<file path="src/rtl/riscv_hazard_forward_scoreboard.sv">
// rtl/riscv_hazard_forward_scoreboard.sv - EX operand forwarding, load-use and long-latency scoreboard stall
module riscv_hazard_forward_scoreboard #(
  parameter int NUM_SRC     = 2,
  parameter int NUM_FWD     = 2,
  parameter int MAX_PENDING = 4,
  parameter int CNT_W       = 32,
  localparam int SEL_W      = $clog2(NUM_FWD + 1)
) (
  input  logic                              clk,
  input  logic                              rst_n,
  input  logic                              id_valid,
  input  logic [NUM_SRC*5-1:0]              id_rs_addr,
  input  logic [NUM_SRC*5-1:0]              ex_rs_addr,
  input  logic [4:0]                        ex_rd_addr,
  input  logic                              ex_reg_write,
  input  logic                              ex_is_load,
  input  logic [NUM_FWD*5-1:0]              fwd_rd_addr,
  input  logic [NUM_FWD-1:0]                fwd_reg_write,
  input  logic [NUM_FWD-1:0]                fwd_data_ready,
  input  logic                              lt_issue,
  input  logic [4:0]                        lt_rd_addr,
  input  logic                              lt_done,
  output logic [NUM_SRC*SEL_W-1:0]          ex_fwd_sel,
  output logic                              stall,
  output logic                              lt_full,
  output logic [$clog2(MAX_PENDING):0]      lt_count,
  output logic                              lt_overflow,
  output logic [CNT_W-1:0]                  stall_cycles
);

  localparam int PW = $clog2(MAX_PENDING);
  localparam int CW = PW + 1;

  logic [4:0]               sb_q [MAX_PENDING];
  logic [PW-1:0]            rd_ptr_q, rd_ptr_d;
  logic [PW-1:0]            wr_ptr_q, wr_ptr_d;
  logic [CW-1:0]            count_q, count_d;
  logic                     overflow_q, overflow_d;
  logic [CNT_W-1:0]         stall_cnt_q, stall_cnt_d;
  logic [NUM_SRC*SEL_W-1:0] fwd_sel;
  logic                     push, pop, full, do_write;
  logic                     load_use, sb_hazard, stall_int;

  // Oldest-to-youngest scan so the youngest matching writer wins; a
  // not-yet-ready youngest match forces the regfile path and relies on stall.
  always_comb begin
    fwd_sel = '0;
    for (int i = 0; i < NUM_SRC; i++) begin
      for (int k = NUM_FWD - 1; k >= 0; k--) begin
        if (fwd_reg_write[k] && fwd_rd_addr[5*k +: 5] != 5'd0 &&
            fwd_rd_addr[5*k +: 5] == ex_rs_addr[5*i +: 5]) begin
          fwd_sel[SEL_W*i +: SEL_W] = fwd_data_ready[k] ? SEL_W'(k + 1) : '0;
        end
      end
    end
  end

  always_comb begin
    load_use = 1'b0;
    for (int i = 0; i < NUM_SRC; i++) begin
      if (id_valid && ex_reg_write && ex_is_load && ex_rd_addr != 5'd0 &&
          id_rs_addr[5*i +: 5] == ex_rd_addr) begin
        load_use = 1'b1;
      end
    end
  end

  // The head retiring this cycle is covered by WB forwarding, so skip it.
  always_comb begin
    sb_hazard = 1'b0;
    for (int o = 0; o < MAX_PENDING; o++) begin
      if (CW'(o) < count_q && !(o == 0 && lt_done)) begin
        for (int i = 0; i < NUM_SRC; i++) begin
          if (sb_q[rd_ptr_q + PW'(o)] == id_rs_addr[5*i +: 5]) begin
            sb_hazard = 1'b1;
          end
        end
      end
    end
  end

  always_comb begin
    full      = (count_q == CW'(MAX_PENDING));
    push      = lt_issue && (lt_rd_addr != 5'd0);
    pop       = lt_done && (count_q != '0);
    do_write  = push && (!full || pop);
    stall_int = load_use || sb_hazard || (full && !lt_done && id_valid);

    rd_ptr_d   = pop ? rd_ptr_q + PW'(1) : rd_ptr_q;
    wr_ptr_d   = do_write ? wr_ptr_q + PW'(1) : wr_ptr_q;
    count_d    = count_q;
    if (do_write && !pop) begin
      count_d = count_q + CW'(1);
    end else if (!do_write && pop) begin
      count_d = count_q - CW'(1);
    end
    overflow_d  = overflow_q || (push && full && !pop);
    stall_cnt_d = (stall_int && stall_cnt_q != '1) ? stall_cnt_q + CNT_W'(1) : stall_cnt_q;
  end

  always_ff @(posedge clk) begin
    if (!rst_n) begin
      rd_ptr_q    <= '0;
      wr_ptr_q    <= '0;
      count_q     <= '0;
      overflow_q  <= 1'b0;
      stall_cnt_q <= '0;
    end else begin
      rd_ptr_q    <= rd_ptr_d;
      wr_ptr_q    <= wr_ptr_d;
      count_q     <= count_d;
      overflow_q  <= overflow_d;
      stall_cnt_q <= stall_cnt_d;
    end
  end

  always_ff @(posedge clk) begin
    if (rst_n && do_write) begin
      sb_q[wr_ptr_q] <= lt_rd_addr;
    end
  end

  assign ex_fwd_sel   = rst_n ? fwd_sel : '0;
  assign stall        = rst_n && stall_int;
  assign lt_full      = full;
  assign lt_count     = count_q;
  assign lt_overflow  = overflow_q;
  assign stall_cycles = stall_cnt_q;

endmodule

</file>
<file path="config.mk">
export PLATFORM = ihp-sg13g2
export DESIGN_NAME = riscv_hazard_forward_scoreboard
export DESIGN_NICKNAME = d
export VERILOG_FILES = /design/src/rtl/riscv_hazard_forward_scoreboard.sv
export SDC_FILE = /design/constraint.sdc
export NUM_CORES = 1
export LEC_CHECK = 0
export ABC_AREA = 1
export BUFFER_PORTS_ARGS = -buffer_cell sg13g2_buf_1
export CAP_MARGIN = 5
export CORE_MARGIN = 20
export CORE_UTILIZATION = 26
export DETAILED_ROUTE_END_ITERATION = 7
export GPL_TIMING_DRIVEN = 0
export SLEW_MARGIN = 30
export SYNTH_ARGS = -nofsm -noshare
export SYNTH_HDL_FRONTEND = slang
export SYNTH_SLANG_ARGS = --single-unit
</file>
<file path="constraint.sdc">
create_clock -name clk -period 2.7 [get_ports clk]
set_input_delay 0.135 -clock clk [delete_from_list [all_inputs] [get_ports clk]]
set_output_delay 0.135 -clock clk [all_outputs]
set_load 0.02 [all_outputs]
</file>
==> results of run 1 <==
placed cells by master (no fill, tap or decap), drive strengths merged:
cell type	n
dfrbpq	62
a221oi	5
inv	82
a21o	3
and2	2
xor2	16
nand3	43
tiehi	62
nand4	14
nor2b	7
xnor2	45
a22oi	14
nand2b	14
nor3	17
buf	203
and3	5
o21ai	67
a21oi	47
nor2	84
nand2	110
nor4	5
final cells by class:
type                            instances  area share (%)
Clock inverter                          2          0.0981
Tie cell                               62            4.05
Multi-Input combinational cell        498            43.6
Inverter                               80            4.07
Sequential cell                        62            27.4
Timing Repair Buffer                  157            10.7
Clock buffer                           17            6.75
Buffer                                 29            3.27
metal layers:
metal | GRT usage, % | up-vias
Metal5 | 0 | -
Metal4 | 0.215 | 0
Metal3 | 9.39 | 143
Metal2 | 13.7 | 2193
Metal1 | - | 2659
worst register-to-register path, stage delays in order (launching register included):
cell	delay, ns
dfrbpq_2	0.19
nand2_2	0.06
nor3_2	0.09
nand4_1	0.16
buf_1	0.12
nor3_2	0.12
nand4_1	0.17
nor3_2	0.13
nand4_1	0.12
buf_4	0.12
nor3_2	0.11
nand4_1	0.19
nor3_2	0.14
nand3_1	0.09
buf_4	0.10
buf_8	0.08
buf_8	0.09
buf_16	0.08
buf_4	0.09
nand3_1	0.05
nand2_2	0.05
nor2_2	0.05
kinds of logic (layout without fill, tap and decap cells):
family | count (synthesis) | in the layout
flops | 62 | 62
other cells | 1 | 62
buf+inv | 111 | 285
compound gates | 136 | 136
simple gates | 301 | 301
xor+xnor | 61 | 61
sequential cells by signal (all words and copies together), names as in the netlist, named ones only:
name / count
sb_q: 20
stall_cycles: 32
lt_count: 3
lt_overflow: 1
rd_ptr_q: 2
wr_ptr_q: 2
metrics by stage:
step / util, % / cells / hold WS (ns)
3_5_place_dp: 30.7 / 845 / 0.282
2_1_floorplan: - / 733 / 0.268
3_3_place_gp: 30.2 / 822 / 0.279
5_1_grt: 34.3 / 907 / 0.104
4_1_cts: 33.9 / 901 / 0.0701
6_report: 34.3 / 907 / 0.0972
repair_timing:
action	in CTS	in global routing
resized for setup	11	14
pin swaps	7	11
gates cloned	0	0
setup buffers	38	17
setup endpoints to repair	31	28
path summary, 6_finish.rpt:
kind / from / endpoint / slack (ns) / cells past startpoint
worst max-delay path: stall_cycles[1] / stall_cycles[3] / 0.20 / 21
worst min-delay path: lt_rd_addr[0] / sb_q[2][0] / 0.1 / 3
worst max register to register: stall_cycles[1] / stall_cycles[3] / 0.20 / 21
worst min register to register: sb_q[0][4] / sb_q[0][4] / 0.29 / 2
power groups by stage:
stage | clock network, mW | registers (mW) | logic, mW
2_1_floorplan | 0 | 1.72 | 0.847
3_3_place_gp | 0 | 1.69 | 1.17
3_5_place_dp | 0 | 1.69 | 1.23
4_1_cts | 1.25 | 1.68 | 1.25
5_1_grt | 1.29 | 1.71 | 1.41
6_report | 1.23 | 1.69 | 1.26
==> impl_metrics.yaml, run 1 <==
die:
  placementRows: 47
  num_tap_cells: 0
  core_area_um2: 32400
  dieWidth_um: 223
  start_util_pct: 26.8
  die_h_um: 223
  io-pin-count: 93
  dieArea_um2: 49600
run:
  max-cap-violations: 0
power_and_ir_drop:
  p_leak_nw: 1380
  ir_drop_mv: 7.99
  p_clk_share_pct: 29.4
  power_density_nw_per_um2: 376
  swShare_pct: 29.8
  pwr-share-comb_pct: 30.1
  p_switching_mw: 1.24
  internal-power_mw: 2.93
  p_seq_share_pct: 40.5
  report.power.total_mw: 4.18
finish:
  final_nets: 958
  syn_to_final_growth_pct: 27.9
  seqCellArea_um2: 3050
  drive_gt1_share_pct: 10.8
  fillers: 2173
  post-route-cell-area_um2: 11100
  n_antenna_cell: 0
  multi_input_area_um2: 4840
yosys:
  synthMuxAreaShare_pct: 0
  ys.flop_type: "dfrbpq_1"
  yosys.cell_count.top_type: "nand2_1"
  synthCells: 672
  synthSimpleGateAreaFrac_pct: 30.2
  synth_comb_area_leader: "simple AND/OR/NAND/NOR gates"
  synth-xor-area-share_pct: 10.2
  synthTopCellsByArea: "dfrbpq_1 (35%), nand2_1 (8.4%), xnor2_1 (7.5%)"
  yosys_warnings: 1
  synth_cell_type_count: 31
  synth_top_area_cell: "dfrbpq_1"
  ys_seq_area_share_pct: 35.0
  avgSynthCellArea_um2: 12.9
  ys_ff_latch: 62
  synth_compound_area_share_pct: 15.0
  synth_top_cells_by_count: "nand2_1 (101), inv_1 (79), o21ai_1 (67)"
  syn-cell-area_um2: 8680
  synth_top_cell_area_share_pct: 35.0
route:
  num_vias: 4995
  top_layer_used: "Metal4"
  ant_nets: 0
  wl_metal2_mm: 10.6
  vias_per_cell: 5.51
  drt_first_pass_iters: 5
  wl_per_cell_um: 23.2
  wl_mm: 21.0
  wl_metal4_um: 833
  wl_metal3_mm: 9.57
  drt_iter0_drc: 238
  drc: 0
placement:
  post-place-ws_ns: -0.557
  dp_hpwl_mm: 16.6
  portBuffers: 89
  postPlaceCellArea_um2: 9940
  place_congestion: 0.562
global_route:
  grt_max_degree: 17
  grt_pass1_vias: 5111
  grt_overflow_total: 0
  antenna_found_initial: 0
  grt_pass1_wl_mm: 32.4
  grtUsageTotal_pct: 5.72
timing:
  rsz0062_at_grt: "false"
  fin_crit_sh_pct: 92.7
  fin_ws_ns: 0.196
  relSlewSlack_pct: 88.7
  tightest_slew_ns: 0.283
  fanout_violations: 1
  slew_violations: 0
  fin_tns_setup_ns: 0
  setup_viol_count_final: 0
  fmax_mhz: 399
  clock_skew_ns: 0.00583
  hold_violations: 0
  min_period_ns: 2.50
clocking:
  clk_path_buf_depth: 2
  root_buffer: "buf_8"
  clkTransAtPathRegs_ns: 0.03
  clock_latency_ns: 0.29
  cts_tree: "done"
  cts-buffers-inserted: 17
  cts_htree_levels: 4
  numClockSinks: 62
  hold_buffers: 0
worst_setup_path:
  slowest_delay_ns: 0.19
  endpoint_kind: "flip-flop"
  worstPathMaxFanout: 8
  cp-start-kind: "flip-flop"
  slowest_stage: "dfrbpq_2"
  critical_path_buf_inv_count: 7
  crit_type: "reg2reg"
  cpLargestDelayFamily: "simple AND/OR/NAND/NOR gates"
  arrival_ns: 2.67
  worstPathRequired_ns: 2.87
  crit_top_cell: "nor3_2"
  path_cells: "nand2_2, nor3_2, nand4_1, buf_1, nor3_2, nand4_1, nor3_2, nand4_1, buf_4, nor3_2, nand4_1, nor3_2, nand3_1, buf_4, buf_8, buf_8, buf_16, buf_4, nand3_1, nand2_2, nor2_2"
status:
  status: "finished with violations"
  violations: "max-fanout violations"
min_path:
  hold_class: "in2reg"
Note: power is estimated with default switching activity, not from simulation.
==> run 2: changes to the inputs <==
- PLACE_DENSITY: unset -> 0.39
==> impl_metrics.yaml, run 2 (synthesis results as in run 1) <==
status:
  status: "finished with violations"
  violations: "max-fanout violations"
timing:
  tightest_slew_ns: 0.282
  fin_ws_ns: 0.160
  holdWs_ns: 0.0992
  fin_crit_sh_pct: 94.1
  min_period_ns: 2.54
  setup_viol_count_final: 0
  slew_violations: 0
  hold_violations: 0
  fanout_violations: 1
  fmax_mhz: 394
  fin_tns_setup_ns: 0
  relSlewSlack_pct: 88.7
  clock_skew_ns: 0.00983
worst_setup_path:
  worstPathMaxFanout: 4
  critical_path_buf_inv_count: 15
  worstPathRequired_ns: 2.89
  slowest_stage: "dfrbpq_2"
  cpLargestDelayFamily: "buffers and inverters"
  arrival_ns: 2.73
  endpoint_kind: "flip-flop"
  cp-start-kind: "flip-flop"
  crit_type: "reg2reg"
  crit_top_cell: "buf_1"
  slowest_delay_ns: 0.20
finish:
  layoutNonFillerInstCount: 897
  layout_common_cells: "buf_1 (151), nand2_1 (100), inv_1 (80)"
  layout_commonest_cell: "buf_1"
  largest_register_ffs: 32
  post-route-util_pct: 34.1
  drive_gt1_share_pct: 11.3
  final_nets: 948
  n_antenna_cell: 0
  syn_to_final_growth_pct: 27.1
  post-route-cell-area_um2: 11000
power_and_ir_drop:
  p_seq_share_pct: 40.2
  p_switching_mw: 1.27
  internal-power_mw: 2.93
  pwr-share-comb_pct: 30.3
  power_density_nw_per_um2: 381
  p_leak_nw: 1370
  p_clk_share_pct: 29.5
  ir_drop_mv: 6.53
  swShare_pct: 30.2
  report.power.total_mw: 4.20
global_route:
  grtUsageTotal_pct: 6.45
  grt_overflow_total: 0
  grt_max_degree: 17
  grt_pass1_vias: 5108
  antenna_found_initial: 0
  grt_pass1_wl_mm: 35.6
placement:
  portBuffers: 89
  postPlaceCellArea_um2: 9940
  post-place-ws_ns: -0.745
  dpl.cell_count: 845
  dp_hpwl_mm: 18.9
  place_congestion: 0.563
die:
  dieWidth_um: 223
  dieArea_um2: 49600
  start_util_pct: 26.8
  num_tap_cells: 0
  die_h_um: 223
  io-pin-count: 93
  placementRows: 47
  core_area_um2: 32400
clocking:
  cts_htree_levels: 4
  clkTransAtPathRegs_ns: 0.03
  hold_buffers: 0
  cts_tree: "done"
  root_buffer: "buf_8"
  numClockSinks: 62
  cts-buffers-inserted: 17
  clk_path_buf_depth: 2
  clock_latency_ns: 0.30
route:
  ant_nets: 0
  num_vias: 4902
  wl_mm: 23.2
  vias_per_cell: 5.46
  drt_first_pass_iters: 4
  wl_metal2_mm: 11.8
  wl_metal3_mm: 11.0
  drc: 0
  wl_per_cell_um: 25.9
  drt_iter0_drc: 189
  wl_metal4_um: 388
run:
  max-cap-violations: 0
min_path:
  hold_class: "in2reg"
==> run 2: changes by cell type in the layout (fill, tap and decap cells not counted) <==
cell,previous run,this run
nor2_2,30,29
nor2_1,54,55
buf_2,11,15
buf_1,165,151
inv_2,2,1
inv_1,79,80
a21oi_2,2,3
a21oi_1,45,44
==> run 2: cell type report <==
cell class / instances / area, um^2
multi-input combinational: 498 / 4840
timing repair buffer: 147 / 1120
buffer: 29 / 367
inverter: 80 / 450
tie: 62 / 450
sequential: 62 / 3050
clock inverter: 2 / 10.9
clock buffer: 17 / 749
fill: 2216 / 21400
==> run 2: final timing paths <==
path              depth (start not counted)            start  slack, ns               end
hold reg to reg                           2       sb_q[2][4]       0.29        sb_q[2][4]
hold / removal                            3    lt_rd_addr[2]        0.1        sb_q[0][2]
setup reg to reg                         26  stall_cycles[2]       0.16  stall_cycles[19]
setup / recovery                         26  stall_cycles[2]       0.16  stall_cycles[19]
==> run 2: power by group through the flow <==
stage / Sequential [mW] / Clock [mW] / Combinational (mW)
final: 1.69 / 1.24 / 1.27
after floorplan: 1.72 / 0 / 0.847
after detailed placement: 1.70 / 0 / 1.26
after CTS: 1.69 / 1.27 / 1.27
after global placement: 1.69 / 0 / 1.21
after global routing: 1.72 / 1.31 / 1.44
==> run 2: repair_timing <==
action                                  in CTS  in global routing
setup buffers                               18                 19
resized for setup                           14                 14
pin swaps                                   10                 13
endpoints found under the setup margin      32                 29
==> run 2: worst register-to-register path: cells and delay by family, from the launching register on <==
| family | cells | stage delay [ns] |
|---|---|---|
| buffers and inverters | 15 | 1.12 |
| xor gates and xnor gates | 1 | 0.09 |
| DFF | 1 | 0.20 |
| and+or+nand+nor | 10 | 1.04 |
==> run 2: layer usage <==
metal,part of all wire (%),global-route usage (%)
Metal5,0,0
Metal4,1.7,0
Metal3,47,11.1
Metal2,51,15.1
==> run 3: changes to the inputs <==
- CORE_ASPECT_RATIO: unset -> 1.25
==> impl_metrics.yaml, run 3 (synthesis results as in run 1) <==
status:
  status: "finished with violations"
  violations: "max-fanout violations"
placement:
  portBuffers: 89
  place_congestion: 0.515
  postPlaceCellArea_um2: 9940
  dp_hpwl_mm: 18.9
worst_setup_path:
  worstPathMaxFanout: 8
  regToRegStartpoint: "rd_ptr_q[0]"
  crit_type: "reg2reg"
  ff2ff_path_depth: 21
  critical_path_buf_inv_count: 8
  path_cells: "buf_2, buf_2, buf_2, buf_4, nor2_1, a21oi_1, o21ai_1, xnor2_1, nand4_1, o21ai_1, o21ai_1, nand2_1, a21oi_2, nand2_2, buf_2, buf_4, buf_2, buf_4, nand3_1, nand2_1, nor2_1"
  worstPathRequired_ns: 2.88
  crit_top_cell: "buf_2"
  cp-start-kind: "flip-flop"
  endpoint_kind: "flip-flop"
  slowest_stage: "dfrbpq_2"
  slowest_delay_ns: 0.21
  cpLargestDelayFamily: "buffers and inverters"
  r2r_end: "stall_cycles[22]"
  reg2reg_slack_ns: 0.19
  arrival_ns: 2.69
finish:
  final_nets: 955
  n_antenna_cell: 0
  layout_common_cells: "buf_1 (159), nand2_1 (98), inv_1 (80)"
  syn_to_final_growth_pct: 28.0
  layout_commonest_cell: "buf_1"
  post-route-cell-area_um2: 11100
  largest_register_ffs: 32
  drive_gt1_share_pct: 11.2
power_and_ir_drop:
  p_clk_share_pct: 29.3
  internal-power_mw: 2.95
  pwr-share-comb_pct: 30.7
  swShare_pct: 30.4
  p_seq_share_pct: 39.9
  power_density_nw_per_um2: 381
  p_switching_mw: 1.29
  p_leak_nw: 1390
  ir_drop_mv: 7.02
clocking:
  clk_path_buf_depth: 2
  numClockSinks: 62
  cts_tree: "done"
  clkTransAtPathRegs_ns: 0.03
  hold_buffers: 0
  cts_htree_levels: 4
  root_buffer: "buf_8"
  cts-buffers-inserted: 17
  clock_latency_ns: 0.30
timing:
  fmax_mhz: 399
  slew_violations: 0
  fin_crit_sh_pct: 92.9
  clock_skew_ns: 0.00676
  tightest_slew_ns: 0.302
  min_period_ns: 2.51
  rsz0062_at_grt: "false"
  relSlewSlack_pct: 88.0
  setup_viol_count_final: 0
  fin_tns_setup_ns: 0
  fanout_violations: 1
  hold_violations: 0
route:
  wl_per_cell_um: 25.7
  num_vias: 4947
  drc: 0
  wl_mm: 23.3
  top_layer_used: "Metal4"
  wl_metal4_um: 526
  vias_per_cell: 5.47
  wl_metal2_mm: 13.7
  drt_iter0_drc: 256
  wl_metal3_mm: 9.04
  drt_first_pass_iters: 4
  ant_nets: 0
die:
  die_h_um: 244
  dieWidth_um: 203
  num_tap_cells: 0
  io-pin-count: 93
  core_area_um2: 32700
  placementRows: 53
  dieArea_um2: 49700
  start_util_pct: 26.6
global_route:
  grtUsageTotal_pct: 6.43
  grt_max_degree: 17
  grt_overflow_total: 0
  grt_pass1_vias: 4959
  grt_pass1_wl_mm: 35.6
  antenna_found_initial: 0
min_path:
  hold_path_startpoint: "lt_rd_addr[3]"
  hold_depth: 3
  hold_class: "in2reg"
  min_to: "sb_q[2][3]"
run:
  max-cap-violations: 0
-- run 3: worst reg2reg max path: stages (launching register included) --
cell	delay, ns
dfrbpq_2	0.21
buf_2	0.10
buf_2	0.12
buf_2	0.11
buf_4	0.10
nor2_1	0.07
a21oi_1	0.04
o21ai_1	0.18
xnor2_1	0.14
nand4_1	0.15
o21ai_1	0.17
o21ai_1	0.07
nand2_1	0.06
a21oi_2	0.05
nand2_2	0.10
buf_2	0.14
buf_4	0.14
buf_2	0.12
buf_4	0.14
nand3_1	0.10
nand2_1	0.06
nor2_1	0.04
-- run 3: power groups by stage --
stage / registers [mW] / logic, mW / clock network, mW
6_report: 1.69 / 1.30 / 1.24
5_1_grt: 1.72 / 1.46 / 1.31
4_1_cts: 1.69 / 1.29 / 1.27
3_5_place_dp: 1.70 / 1.26 / 0
3_3_place_gp: 1.70 / 1.21 / 0
2_1_floorplan: 1.72 / 0.847 / 0
-- run 3: worst max-delay path by stage --
stage	depth (start not counted)	endpoint	slack, ns	startpoint
floorplan	17	stall_cycles[1]	0.28	stall_cycles[0]
global placement	17	stall_cycles[5]	-0.25	stall_cycles[0]
detailed placement	19	stall_cycles[5]	-0.74	stall_cycles[0]
CTS	23	stall_cycles[31]	0.008	stall_cycles[1]
global route	21	stall_cycles[6]	0.0004	stall_cycles[2]
finish	21	stall_cycles[22]	0.19	rd_ptr_q[0]
-- run 3: stage by stage --
step / std cells / total power [mW] / utilization [%] / setup slack [ns] / hold WS [ns]
2_1_floorplan: 733 / 2.57 / - / 0.282 / 0.268
3_3_place_gp: 822 / 2.90 / 29.9 / -0.253 / 0.280
3_5_place_dp: 845 / 2.96 / 30.4 / -0.735 / 0.285
4_1_cts: 891 / 4.25 / 33.6 / 0.00797 / 0.0757
5_1_grt: 904 / 4.48 / 34.0 / 0.000443 / 0.0910
6_report: 904 / 4.24 / 34.0 / 0.191 / 0.102
-- run 3: per-layer routing --
| layer | vias to the layer above | global-route usage [%] |
|---|---|---|
| Metal3 | 89 | 8.81 |
| Metal5 | - | 0 |
| Metal2 | 2195 | 17.8 |
| Metal1 | 2663 | - |
| Metal4 | 0 | 0.244 |
-- run 3: cell type report --
cell class              count  area (um^2)
fillers                  2255        21600
multi-input cells         498         4840
flip-flops and latches     62         3050
repair buffers            154         1200
clock buffers              17          749
inverters                  80          454
tie cells                  62          450
plain buffers              29          368
clock inverters             2         10.9
-- run 3: timing repair --
action                                  CTS  global route
gates resized for setup                  22            14
setup buffers                            27            18
endpoints found under the setup margin   31            31
gates cloned                              0             0
pin swaps                                11            15
